[src/rtl/axil_initiator.sv]
// axil_initiator: single-outstanding AXI4-Lite manager.
// Bridges a valid/ready request/response port onto AW/W/B and AR/R.
module axil_initiator #(
    parameter int ADDR_WIDTH = 32,
    parameter int DATA_WIDTH = 32
) (
    input  logic                    clk,
    input  logic                    rst_n,
    input  logic                    req_valid,
    output logic                    req_ready,
    input  logic                    req_we,
    input  logic [ADDR_WIDTH-1:0]   req_addr,
    input  logic [DATA_WIDTH-1:0]   req_wdata,
    input  logic [DATA_WIDTH/8-1:0] req_wstrb,
    output logic                    resp_valid,
    input  logic                    resp_ready,
    output logic [DATA_WIDTH-1:0]   resp_rdata,
    output logic                    resp_err,
    output logic                    m_awvalid,
    input  logic                    m_awready,
    output logic [ADDR_WIDTH-1:0]   m_awaddr,
    output logic                    m_wvalid,
    input  logic                    m_wready,
    output logic [DATA_WIDTH-1:0]   m_wdata,
    output logic [DATA_WIDTH/8-1:0] m_wstrb,
    input  logic                    m_bvalid,
    output logic                    m_bready,
    input  logic [1:0]              m_bresp,
    output logic                    m_arvalid,
    input  logic                    m_arready,
    output logic [ADDR_WIDTH-1:0]   m_araddr,
    input  logic                    m_rvalid,
    output logic                    m_rready,
    input  logic [DATA_WIDTH-1:0]   m_rdata,
    input  logic [1:0]              m_rresp
);

    typedef enum logic [2:0] {
        S_IDLE = 3'd0,
        S_WR   = 3'd1,
        S_WB   = 3'd2,
        S_RA   = 3'd3,
        S_RD   = 3'd4,
        S_RESP = 3'd5
    } state_t;

    state_t                  r_state;
    state_t                  w_next;
    logic [ADDR_WIDTH-1:0]   r_addr;
    logic [DATA_WIDTH-1:0]   r_wdata;
    logic [DATA_WIDTH/8-1:0] r_wstrb;
    logic                    r_aw_done;
    logic                    r_w_done;
    logic [DATA_WIDTH-1:0]   r_rdata;
    logic                    r_err;
    logic                    w_accept;
    logic                    w_aw_hs;
    logic                    w_w_hs;
    logic                    w_b_hs;
    logic                    w_r_hs;
    logic                    w_unused;

    // Only bit 1 of BRESP/RRESP distinguishes an error response.
    assign w_unused = ^{m_bresp[0], m_rresp[0]};

    assign w_accept = (r_state == S_IDLE) && req_valid;
    assign w_aw_hs  = (r_state == S_WR) && !r_aw_done && m_awready;
    assign w_w_hs   = (r_state == S_WR) && !r_w_done && m_wready;
    assign w_b_hs   = (r_state == S_WB) && m_bvalid;
    assign w_r_hs   = (r_state == S_RD) && m_rvalid;

    // State register.
    always_ff @(posedge clk) begin
        if (!rst_n) r_state <= S_IDLE;
        else        r_state <= w_next;
    end

    // Next-state and channel control decode.
    always_comb begin
        w_next     = r_state;
        req_ready  = 1'b0;
        m_awvalid  = 1'b0;
        m_wvalid   = 1'b0;
        m_bready   = 1'b0;
        m_arvalid  = 1'b0;
        m_rready   = 1'b0;
        resp_valid = 1'b0;
        case (r_state)
            S_IDLE: begin
                req_ready = 1'b1;
                if (req_valid) w_next = req_we ? S_WR : S_RA;
            end
            S_WR: begin
                m_awvalid = !r_aw_done;
                m_wvalid  = !r_w_done;
                if ((r_aw_done || w_aw_hs) && (r_w_done || w_w_hs))
                    w_next = S_WB;
            end
            S_WB: begin
                m_bready = 1'b1;
                if (m_bvalid) w_next = S_RESP;
            end
            S_RA: begin
                m_arvalid = 1'b1;
                if (m_arready) w_next = S_RD;
            end
            S_RD: begin
                m_rready = 1'b1;
                if (m_rvalid) w_next = S_RESP;
            end
            S_RESP: begin
                resp_valid = 1'b1;
                if (resp_ready) w_next = S_IDLE;
            end
            default: w_next = S_IDLE;
        endcase
    end

    // Request capture, channel progress flags and response data.
    always_ff @(posedge clk) begin
        if (!rst_n) begin
            r_addr    <= '0;
            r_wdata   <= '0;
            r_wstrb   <= '0;
            r_aw_done <= 1'b0;
            r_w_done  <= 1'b0;
            r_rdata   <= '0;
            r_err     <= 1'b0;
        end else begin
            if (w_accept) begin
                r_addr  <= req_addr;
                r_wdata <= req_wdata;
                r_wstrb <= req_wstrb;
            end
            if (w_aw_hs) r_aw_done <= 1'b1;
            if (w_w_hs)  r_w_done  <= 1'b1;
            if (w_b_hs) begin
                r_aw_done <= 1'b0;
                r_w_done  <= 1'b0;
                r_rdata   <= '0;
                r_err     <= m_bresp[1];
            end
            if (w_r_hs) begin
                r_rdata <= m_rdata;
                r_err   <= m_rresp[1];
            end
        end
    end

    assign m_awaddr   = r_addr;
    assign m_araddr   = r_addr;
    assign m_wdata    = r_wdata;
    assign m_wstrb    = r_wstrb;
    assign resp_rdata = r_rdata;
    assign resp_err   = r_err;

endmodule

[config.mk]
export PLATFORM = asap7
export DESIGN_NAME = axil_initiator
export DESIGN_NICKNAME = d
export VERILOG_FILES = /design/src/rtl/axil_initiator.sv
export SDC_FILE = /design/constraint.sdc
export NUM_CORES = 1
export LEC_CHECK = 0
export BUFFER_PORTS_ARGS = -buffer_cell BUFx2_ASAP7_75t_R
export CAP_MARGIN = 20
export CORE_MARGIN = 2
export CORE_UTILIZATION = 53
export CORNER = WC
export DETAILED_ROUTE_END_ITERATION = 8
export GPL_TIMING_DRIVEN = 0
export PLACE_DENSITY_LB_ADDON = 0.2
export SLEW_MARGIN = 10
export SYNTH_ARGS = -nofsm -noshare
export SYNTH_HDL_FRONTEND = slang
export SYNTH_SLANG_ARGS = --single-unit
[constraint.sdc]
# times in ps, capacitances in fF
create_clock -name clk -period 950 [get_ports clk]
set_input_delay 190 -clock clk [delete_from_list [all_inputs] [get_ports clk]]
set_output_delay 190 -clock clk [all_outputs]
set_load 1 [all_outputs]
==> out/summary.md, run 1 <==
* **result of the run** finished clean
* **leakage power figure** 1430 nW
* **most area-hungry cell type in the Yosys netlist** DFFHQNx1
* **standard cell with the maximum stage delay on the critical path** DFFHQNx1
* **fraction of the cycle the final worst path needs** 62.5%
* **detailed-routed wire length on M3** 853 µm
* **normalized max-slew margin** 70.6%
* **element type at the critical path start** register
* **post-route cell area** 98.0 µm²
* **Critical Path End Type** output port
* **hold buffer count at CTS** 0
* **Synth warnings** 1
* **maximum vdd ir drop** 0.00238 V
* **worst reg2reg path endpoint** resp_rdata[26]
* **minimum clock period after layout** 594 ps
* **remaining global-route overflow** 0
* **cell class contributing the biggest share of worst-path delay** buffers and inverters
* **delay of the slowest critical-path stage** 119 ps
* **CTS root buffer** BUFx4
* **hold worst-path end** resp_rdata[14]
* **effective utilization at floorplan** 54.8%
* **clock sink count** 106
* **share of the yosys chip area belonging to registers** 41.1%
* **max capacitance violation total** 0
* **mean routed wirelength per cell** 2.05 µm
* **number of placed I/O pins** 254
* **CP most frequent cell** BUFx2
* **number of max-slew violations in the final report** 0
* **WP data required** 760 ps
* **number of hold-slack violations in the final timing report** 0
* **first-pass GRT wire length** 3040 µm
* **area of the mapped netlist** 75.2 µm²
* **pin count of the biggest net entering global routing** 17
* **HP Start** resp_rdata[14]
* **via count of the routed design** 6270
* **number of fill cells** 767
* **ranking of synthesized cells by area** DFFHQNx1 41%, BUFx2 11%, OA211x2 11%, AO21x1 8.6%, INVx1 6.3%
* **total power density per cell area** 5100 mW/mm²
* **setup repair after global routing missed its margin** false
* **CTS clk-pin slew, worst paths** 44 ps
* **count of cells along the worst hold path** 2
* **buffer and inverter count on the worst path** 4
* **Worst-Skew Late Latency** 97 ps
* **Cells after DPL** 974
* **Buffers on Ports** 250
* **pin slew with the least headroom to its limit** 94.2 ps
* **TritonCTS clock tree** built
* **post-synthesis to final-layout area growth** 30.3%
* **routed length on M2** 658 µm
* **total wire length after detailed routing** 2030 µm
* **final antenna diode count** 0
* **final setup violation count** 0
* **CTS H-tree lvls** 3
* **portion of synthesized cell area occupied by the leading cell type** 41.1%
* **count of antenna-violating nets left after detailed routing** 0
* **number of remaining DRC errors** 0
* **Die ar.** 253 µm²
* **Setup CP Type** register to output port
* **data arrival at the endpoint of the critical path** 404 ps
* **routability-driven placement congestion ratio** 0.560
* **worst setup slack after placement** 466 ps
* **placement row count** 43
* **count of cell types in the netlist** 23
* **net count reported at finish** 1013
* **floorplan core area** 137 µm²
* **nets in the synthesized netlist** 752
* **detailed-route vias per instance** 6.33
* **largest driver fanout on the critical path** 10
* **CTS max path bufs** 2
* **width of the chip** 15.9 µm
* **flop-to-flop setup slack** 555 ps
* **final setup slack of the worst path** 356 ps
* **post-CTS setup buffers** 0
* **crit path cell chain** INVx2 > AND3x1 > BUFx6f > BUFx2 > BUFx2
* **Syn Inst Count** 638
* **register bit total from synthesis** 106
* **Tightest Hold Check Type** register to register
* **setup skew after layout** 6.09 ps
* **cell depth of the worst flop-to-flop path** 8
* **post-placement cell area** 95.9 µm²
* **non-filler instance count after layout** 990
* **share of layout cells above drive strength 1** 58.4%
* **total iterations of the first detailed-routing run** 3
* **count of routing violations after the opening detailed-route iteration** 201
* **overall fraction of global-route tracks in use** 9.50%
* **R2R Path Start** r_state[2]
* **length of routed M4 wiring** 296 µm
* **summed negative setup slack over all endpoints** 0 ps
* **synthesized area divided by synthesized cell count** 0.118 µm²
* **number of buffers created by CTS** 9
* **post-cts repair resize count** 0
* **highest clock rate** 1.68 GHz
* **final HPWL from detailed placement** 1680 µm
* **via count of the first global-routing pass** 6018
* **Die H** 15.9 µm
[sequential cells by signal, indices dropped and copies added (netlist names)]
| name | flops |
|---|---|
| m_araddr | 32 |
| m_wdata | 32 |
| resp_rdata | 32 |
| m_wstrb | 4 |
| r_state | 3 |
| r_aw_done | 1 |
| r_w_done | 1 |
| resp_err | 1 |
[synth_stat cells, drive strengths merged]
cell type and n:
NAND3 1, AND4 2, AO32 1, OAI22 1, OR2 1, AND2 7
BUF 148, AND5 1, INV 110, AO21 74, NOR2 33, AND3 42
OA211 70, DFFHQN 106, NAND2 5, OA21 34, AOI22 1, OR3 1
[metrics by stage]
stage / hold WS, ps / util (%) / power (mW)
after floorplan: 109 / - / 0.369
after global placement: 112 / 69.9 / 0.437
after detailed placement: 112 / 69.9 / 0.442
after CTS: 112 / 71.3 / 0.502
after global routing: 114 / 71.3 / 0.519
final: 112 / 71.3 / 0.500
[cells by family (layout without fill, tap and decap cells)]
kind of cell    count (synthesis)  count (layout)  synth area share, %
buf+inv                       258             524                 23.2
flops                         106             106                 41.1
compound gates                181             181                 24.6
simple gates                   93              93                 11.1
[tightest hold or removal path: stages (launching register included)]
cell      delay (ps)
DFFHQNx1          84
NOR2x1            20
OA21x2            34
[routing by layer]
metal	GRT usage, %	vias up	part of all wire, %
M1	-	2487	-
M2	17.9	3168	32
M3	17.2	436	42
M4	6.10	171	15
M5	5.93	4	11
M6	0	4	0
M7	0	-	0
[cell type report]
class	instances	area, µm²	area share, %
plain buffers	148	12.6	12.9
clock buffers	14	1.91	1.95
clock inverters	2	0.146	0.149
inverters	110	4.83	4.93
multi-input cells	274	26.8	27.4
flip-flops and latches	106	30.9	31.6
well taps	86	2.51	2.56
repair buffers	250	18.2	18.6
[power by group]
group / internal (mW) / switching [mW]
clock: 0.0303 / 0.0334
sequential: 0.154 / 0.00972
combinational: 0.154 / 0.117
total: 0.338 / 0.160
[worst max path at each step]
stage	slack, ps	end	start	cells after the start
after CTS	352	m_rready	r_state[2]	5
after detailed placement	466	m_rready	r_state[2]	5
after global routing	338	m_rready	r_state[2]	5
after floorplan	509	r_state[1]	m_rvalid	6
after global placement	471	m_rready	r_state[2]	5
final	356	m_rready	r_state[2]	5
[layout by cell type (no fill, tap or decap), types with 2 or more instances in the layout]
cell      instances
BUFx2           366
INVx1           109
DFFHQNx1        106
AO21x1           74
OA211x2          70
AND3x1           42
OA21x2           34
NOR2x1           33
BUFx3            21
BUFx4             9
AND2x2            7
BUFx12f           6
BUFx6f            5
NAND2x1           4
BUFx4f            3
AND4x1            2
INVx3             2
(Power assumes the default switching activity.)
==> inputs of run 2 (changes only) <==
- CORE_UTILIZATION: 53 -> 45
- clock period: 950 -> 480 ps (I/O delays scaled with it)
==> run 2 against run 1 <==
Compared with the run above:
- clock power increased by 140%
- sequential power rose by 98%
- sequential share of layout area is 0.25 points lower
- combinational power increased by 96%
- clock skew decreased by 0.48 ps
- global-route usage fell by 1.1 points
==> out/summary.md, run 2 (synthesized netlist as in run 1, its figures left out) <==
* **clock sink count** 106, unchanged
* **post-placement cell area** 96.1 µm², +0.24%
* **cell depth of the worst flop-to-flop path** 7, -1
* **data arrival at the endpoint of the critical path** 356 ps, -48 ps
* **CTS max path bufs** 2, unchanged
* **number of placed I/O pins** 254, unchanged
* **count of antenna-violating nets left after detailed routing** 0, unchanged
* **via count of the first global-routing pass** 5660, -5.9%
* **post-synthesis to final-layout area growth** 31.4%
* **most used cells in the layout excluding fill and tap cells** 368 x BUFx2, 109 x INVx1, 106 x DFFHQNx1, 74 x AO21x1, 70 x OA211x2
* **max capacitance violation total** 0, unchanged
* **total wire length after detailed routing** 2030 µm, -0.44%
* **Die ar.** 286 µm², +13%
* **CTS clk-pin slew, worst paths** 44 ps, about the same
* **number of max-slew violations in the final report** 0, unchanged
* **normalized max-slew margin** 77.0%, +6.4 points
* **via count of the routed design** 6030, -3.8%
* **number of hold-slack violations in the final timing report** 0, unchanged
* **flip-flop and latch area** 30.9 µm², unchanged
* **detailed-routed wire length on M3** 772 µm, -9.5%
* **Critical Path End Type** output port
* **pin slew with the least headroom to its limit** 73.6 ps, -20.6 ps
* **worst setup slack after placement** 90.0 ps, -376 ps
* **Worst-Skew Late Latency** 96 ps, about the same
* **mean routed wirelength per cell** 2.03 µm, -1.1%
* **largest driver fanout on the critical path** 5, -5
* **maximum vdd ir drop** 0.00349 V, +47%
* **pin count of the biggest net entering global routing** 19, +2
* **effective utilization at floorplan** 46.1%, -8.7 points
* **first-pass GRT wire length** 3020 µm, -0.62%
* **fraction of the cycle the final worst path needs** 94.1%
* **post-route cell area** 98.8 µm², +0.80%
* **highest clock rate** 2.21 GHz
* **Die H** 16.9 µm, +6.4%
* **number of fill cells** 1003, +31%
* **total power density per cell area** 10200 mW/mm², +100%
* **width of the chip** 16.9 µm, +6.4%
* **leakage power figure** 1440 nW, +0.96%
* **final antenna diode count** 0, unchanged
* **TritonCTS clock tree** built
* **Worst Hold Slack** 43.2 ps, -68.6 ps
* **net count reported at finish** 1012, -0.099%
* **CTS root buffer** BUFx4
* **final setup violation count** 0, unchanged
* **result of the run** finished clean
* **placement row count** 47, +9.3%
* **summed negative setup slack over all endpoints** 0 ps, unchanged
* **count of routing violations after the opening detailed-route iteration** 144, -28%
* **number of buffers created by CTS** 9, unchanged
* **element type at the critical path start** register
* **number of remaining DRC errors** 0, unchanged
* **setup skew after layout** 5.61 ps, -0.482 ps
* **minimum clock period after layout** 452 ps
* **area of the multi-input gates** 26.8 µm², unchanged
* **detailed-route vias per instance** 6.05, -4.5%
* **length of routed M4 wiring** 276 µm, -6.8%
* **post-cts repair resize count** 0, unchanged
* **WP data required** 384 ps, -376 ps
* **routed length on M2** 717 µm, +9.0%
* **Buffers on Ports** 250, unchanged
* **final HPWL from detailed placement** 1610 µm, -3.7%
* **floorplan core area** 163 µm², +19%
* **setup repair after global routing missed its margin** false
* **most frequent standard cell in the layout excluding fill and tap cells** BUFx2
* **share of layout cells above drive strength 1** 58.4%, about the same
* **count of cells along the worst hold path** 3, +1
* **CTS H-tree lvls** 3, unchanged
* **final setup slack of the worst path** 28.4 ps, -328 ps
* **total iterations of the first detailed-routing run** 4, +1
* **Setup CP Type** register to output port
* **remaining global-route overflow** 0, unchanged
* **Tightest Hold Check Type** primary input to register
* **routability-driven placement congestion ratio** 0.559, -0.13%
* **overall fraction of global-route tracks in use** 8.37%, -1.1 points
==> run 2: cell types whose count changed in the layout (fill, tap and decap cells not counted), sizes merged <==
cell,change
INV,-2
BUF,+1
==> run 2: repair_timing <==
action,CTS,global route
setup buffers,1,0
hold buffers,0,0
hold endpoints to repair,0,0
setup endpoints to repair,2,1
pin swaps,0,0
==> run 2: per-stage QoR <==
step	util, %	std cells	total power, mW
2_1_floorplan	-	638	0.730
3_3_place_gp	58.9	982	0.869
3_5_place_dp	58.9	982	0.871
4_1_cts	60.6	998	1.02
5_1_grt	60.5	997	1.05
6_report	60.5	997	1.01
==> run 2: area by class of cell <==
type	count	share of cell area, %
Sequential cell	106	31.3
Multi-Input combinational cell	274	27.2
Timing Repair Buffer	251	18.5
Buffer	146	12.6
Inverter	110	4.89
Tap cell	94	2.78
Clock buffer	16	2.73
==> run 2: path summary, 6_finish.rpt <==
path | slack [ps] | to | start
hold / removal | 43 | r_w_done | m_bvalid
hold reg to reg | 112 | resp_rdata[23] | resp_rdata[23]
setup / recovery | 28 | m_wvalid | r_state[2]
setup reg to reg | 90 | m_wdata[1] | r_state[0]
==> run 2: report_power, final <==
part / switching (mW) / internal [mW]
registers: 0.0186 / 0.305
clock network: 0.0670 / 0.0884
logic: 0.228 / 0.302
total: 0.313 / 0.696
==> run 2: critical path, cell delays in order (launching register included) <==
cell	delay, ps
DFFHQNx1	104
BUFx2	48
AND2x2	38
AND3x1	37
BUFx2	31
==> run 2: layer usage <==
metal | share of wire [%] | up-vias | GRT usage (%)
M7 | 0 | - | 0
M6 | 0 | 0 | 0
M5 | 13 | 0 | 6.16
M4 | 14 | 181 | 5.03
M3 | 38 | 406 | 13.6
M2 | 35 | 2958 | 17.1
M1 | - | 2485 | -
==> inputs of run 3 (changes only) <==
- ABC_AREA: not set -> 1
==> run 3 against run 2 <==
Compared with the run above:
- sequential share of layout area is essentially flat
- via count shrank 5.9%
- die area down 0.26%
==> out/summary.md, run 3 <==
* **GR Util M2** 15.3%, -1.8 points
* **portion of synthesized cell area occupied by the leading cell type** 41.3%, +0.14 points
* **highest clock rate** 2.19 GHz, -1.1%
* **Buffers on Ports** 250, unchanged
* **normalized max-slew margin** 63.8%, -13 points
* **remaining global-route overflow** 0, unchanged
* **ranking of synthesized cells by area** DFFHQNx1 41%, OA211x2 11%, BUFx2 9.7%, NAND2x1 9.3%, INVx1 6.7%
* **placement row count** 47, unchanged
* **dominant synthesized flop cell** DFFHQNx1
* **clock sink count** 106, unchanged
* **Tightest Hold Check Type** primary input to register
* **Die H** 16.9 µm, -0.13%
* **CTS max path bufs** 2, unchanged
* **pin slew with the least headroom to its limit** 116 ps, +42.4 ps
* **Synth warnings** 1, unchanged
* **mean routed wirelength per cell** 2.02 µm, -0.67%
* **peak-usage layer in the global routing report** M2
* **overall fraction of global-route tracks in use** 8.20%, -0.17 points
* **final setup violation count** 0, unchanged
* **total power density per cell area** 9600 mW/mm², -6.2%
* **maximum vdd ir drop** 0.00318 V, -8.9%
* **number of placed I/O pins** 254, unchanged
* **count of cell types in the netlist** 24, +4.3%
* **share of layout cells above drive strength 1** 54.6%, -3.8 points
* **count of antenna-violating nets left after detailed routing** 0, unchanged
* **most used cells in the layout excluding fill and tap cells** 350 x BUFx2, 114 x INVx1, 106 x DFFHQNx1, 79 x NAND2x1, 69 x OA211x2
* **largest driver fanout on the critical path** 7, +2
* **most frequent standard cell in the layout excluding fill and tap cells** BUFx2
* **Die ar.** 286 µm², -0.26%
* **standard cell with the maximum stage delay on the critical path** DFFHQNx1
* **area of the multi-input gates** 27.4 µm², +2.1%
* **worst setup slack after placement** 30.8 ps, -59.3 ps
* **floorplan core area** 162 µm², -0.42%
* **number of fill cells** 886, -12%
* **fraction of the core area covered by cells at the end of the flow** 60.7%, +0.17 points
* **Syn Inst Count** 607, -4.9%
* **pin count of the biggest net entering global routing** 18, -1
* **setup repair after global routing missed its margin** false
* **most repeated cell in the gate-level netlist after synthesis** INVx1
* **total iterations of the first detailed-routing run** 4, unchanged
* **number of buffers created by CTS** 9, unchanged
* **final HPWL from detailed placement** 1630 µm, +0.92%
* **final setup slack of the worst path** 23.1 ps, -5.24 ps
* **CTS root buffer** BUFx4
* **width of the chip** 16.9 µm, -0.13%
* **number of hold-slack violations in the final timing report** 0, unchanged
* **routability-driven placement congestion ratio** 0.572, +2.4%
* **effective utilization at floorplan** 46.1%, about the same
* **flip-flop and latch area** 30.9 µm², unchanged
* **max capacitance violation total** 0, unchanged
* **Cells after DPL** 951, -3.2%
* **register bit total from synthesis** 106, unchanged
* **result of the run** finished clean
* **minimum clock period after layout** 457 ps, +5.24 ps
* **crit path cell chain** BUFx12f > INVx1 > NAND2x2 > NOR2x1 > BUFx2
* **synthesized area divided by synthesized cell count** 0.123 µm², +4.7%
* **final antenna diode count** 0, unchanged
* **element type at the critical path start** register
* **net count reported at finish** 983, -2.9%
* **hold buffer count at CTS** 0, unchanged
* **Critical Path End Type** output port
* **number of remaining DRC errors** 0, unchanged
* **Worst Hold Slack** 20.4 ps, -22.8 ps
* **CTS H-tree lvls** 3, unchanged
* **share of the yosys chip area belonging to registers** 41.3%, +0.14 points
* **top cell types by occurrence after synthesis** 114 x INVx1, 106 x DFFHQNx1, 100 x BUFx2
* **data arrival at the endpoint of the critical path** 361 ps, +5 ps
* **summed negative setup slack over all endpoints** 0 ps, unchanged
* **first-pass GRT wire length** 2980 µm, -1.3%
* **delay of the slowest critical-path stage** 97 ps, -7 ps
* **most area-hungry cell type in the Yosys netlist** DFFHQNx1
* **leakage power figure** 1340 nW, -6.8%
* **GR Util M3** 14.5%, +0.97 points
* **Setup CP Type** register to output port
* **CTS clk-pin slew, worst paths** 49 ps, +5 ps
* **number of max-slew violations in the final report** 0, unchanged
* **count of routing violations after the opening detailed-route iteration** 100, -31%
* **nets in the synthesized netlist** 721, -4.1%
* **setup skew after layout** 7.01 ps, +1.41 ps
* **non-filler instance count after layout** 968, -2.9%
* **fraction of the cycle the final worst path needs** 95.2%, +1.1 points
* **async set-reset flop share out of synthesis** 0%, unchanged
* **TritonCTS clock tree** built
* **area of the mapped netlist** 74.9 µm², -0.35%
* **via count of the routed design** 5674, -5.9%
* **Worst-Skew Late Latency** 97 ps, about the same
* **WP data required** 384 ps, about the same
* **via count of the first global-routing pass** 5754, +1.7%
* **total wire length after detailed routing** 1950 µm, -3.6%
* **post-synthesis to final-layout area growth** 31.6%
* **detailed-route vias per instance** 5.86, -3.1%
* **global routing usage on M4** 5.19%, +0.16 points
## run 3: changes by cell type after synthesis, moves of 16 or more
| cell | delta |
|---|---|
| NAND2x1 | +76 |
| AO21x1 | -70 |
| AND3x1 | -38 |
| OA21x2 | -34 |
| AOI22x1 | +31 |
| BUFx2 | -16 |
## run 3: critical path, delay by kind of cell (launching register included)
family | cells | cell delay, ps
simple gates | 2 | 61
buf+inv | 3 | 104
flops | 1 | 97
## run 3: power by group
part           internal (mW)  leakage, nW  switching (mW)
Sequential             0.300          286          0.0334
Combinational          0.251         1010           0.214
Clock                 0.0780         48.6          0.0694
## run 3: path summary, 6_finish.rpt
path,start,to,slack [ps],cells after the start
max reg2reg,r_state[0],m_wdata[7],29,8
min,m_rdata[18],resp_rdata[18],20,3
max,r_state[0],resp_valid,23,5
min reg2reg,resp_rdata[3],resp_rdata[3],98,3
## run 3: cell families after synthesis
logic type | after synthesis | synth area share [%]
buf+inv | 248 | 22.2
flops | 106 | 41.3
simple gates | 141 | 17.8
compound gates | 112 | 18.7
## run 3: what timing repair did
| item | in CTS | in global routing |
|---|---|---|
| gates resized for setup | 0 | 1 |
| setup buffers | 1 | 0 |
| endpoints found under the setup margin | 3 | 1 |
| pin swaps | 0 | 1 |
## run 3: metrics by stage
stage / instance area (µm²) / total power [mW]
CTS: 98.5 / 0.956
detailed placement: 95.9 / 0.811
global placement: 95.9 / 0.805
global route: 98.6 / 0.987
floorplan: 74.9 / 0.678
finish: 98.6 / 0.947
## run 3: layout make-up
| type | count | area share, % |
|---|---|---|
| plain buffers | 133 | 11.8 |
| flip-flops and latches | 106 | 31.3 |
| repair buffers | 251 | 18.6 |
| inverters | 115 | 5.12 |
| clock inverters | 2 | 0.207 |
| multi-input cells | 253 | 27.8 |
| clock buffers | 14 | 2.35 |
| well taps | 94 | 2.78 |
## run 3: metal layers
layer	routed length (µm)	part of all wire, %	vias to the layer above
M2	655	34	2779
M3	794	41	395
M5	230	12	0
M7	0	0	-
M1	-	-	2329
M6	0	0	0
M4	273	14	171
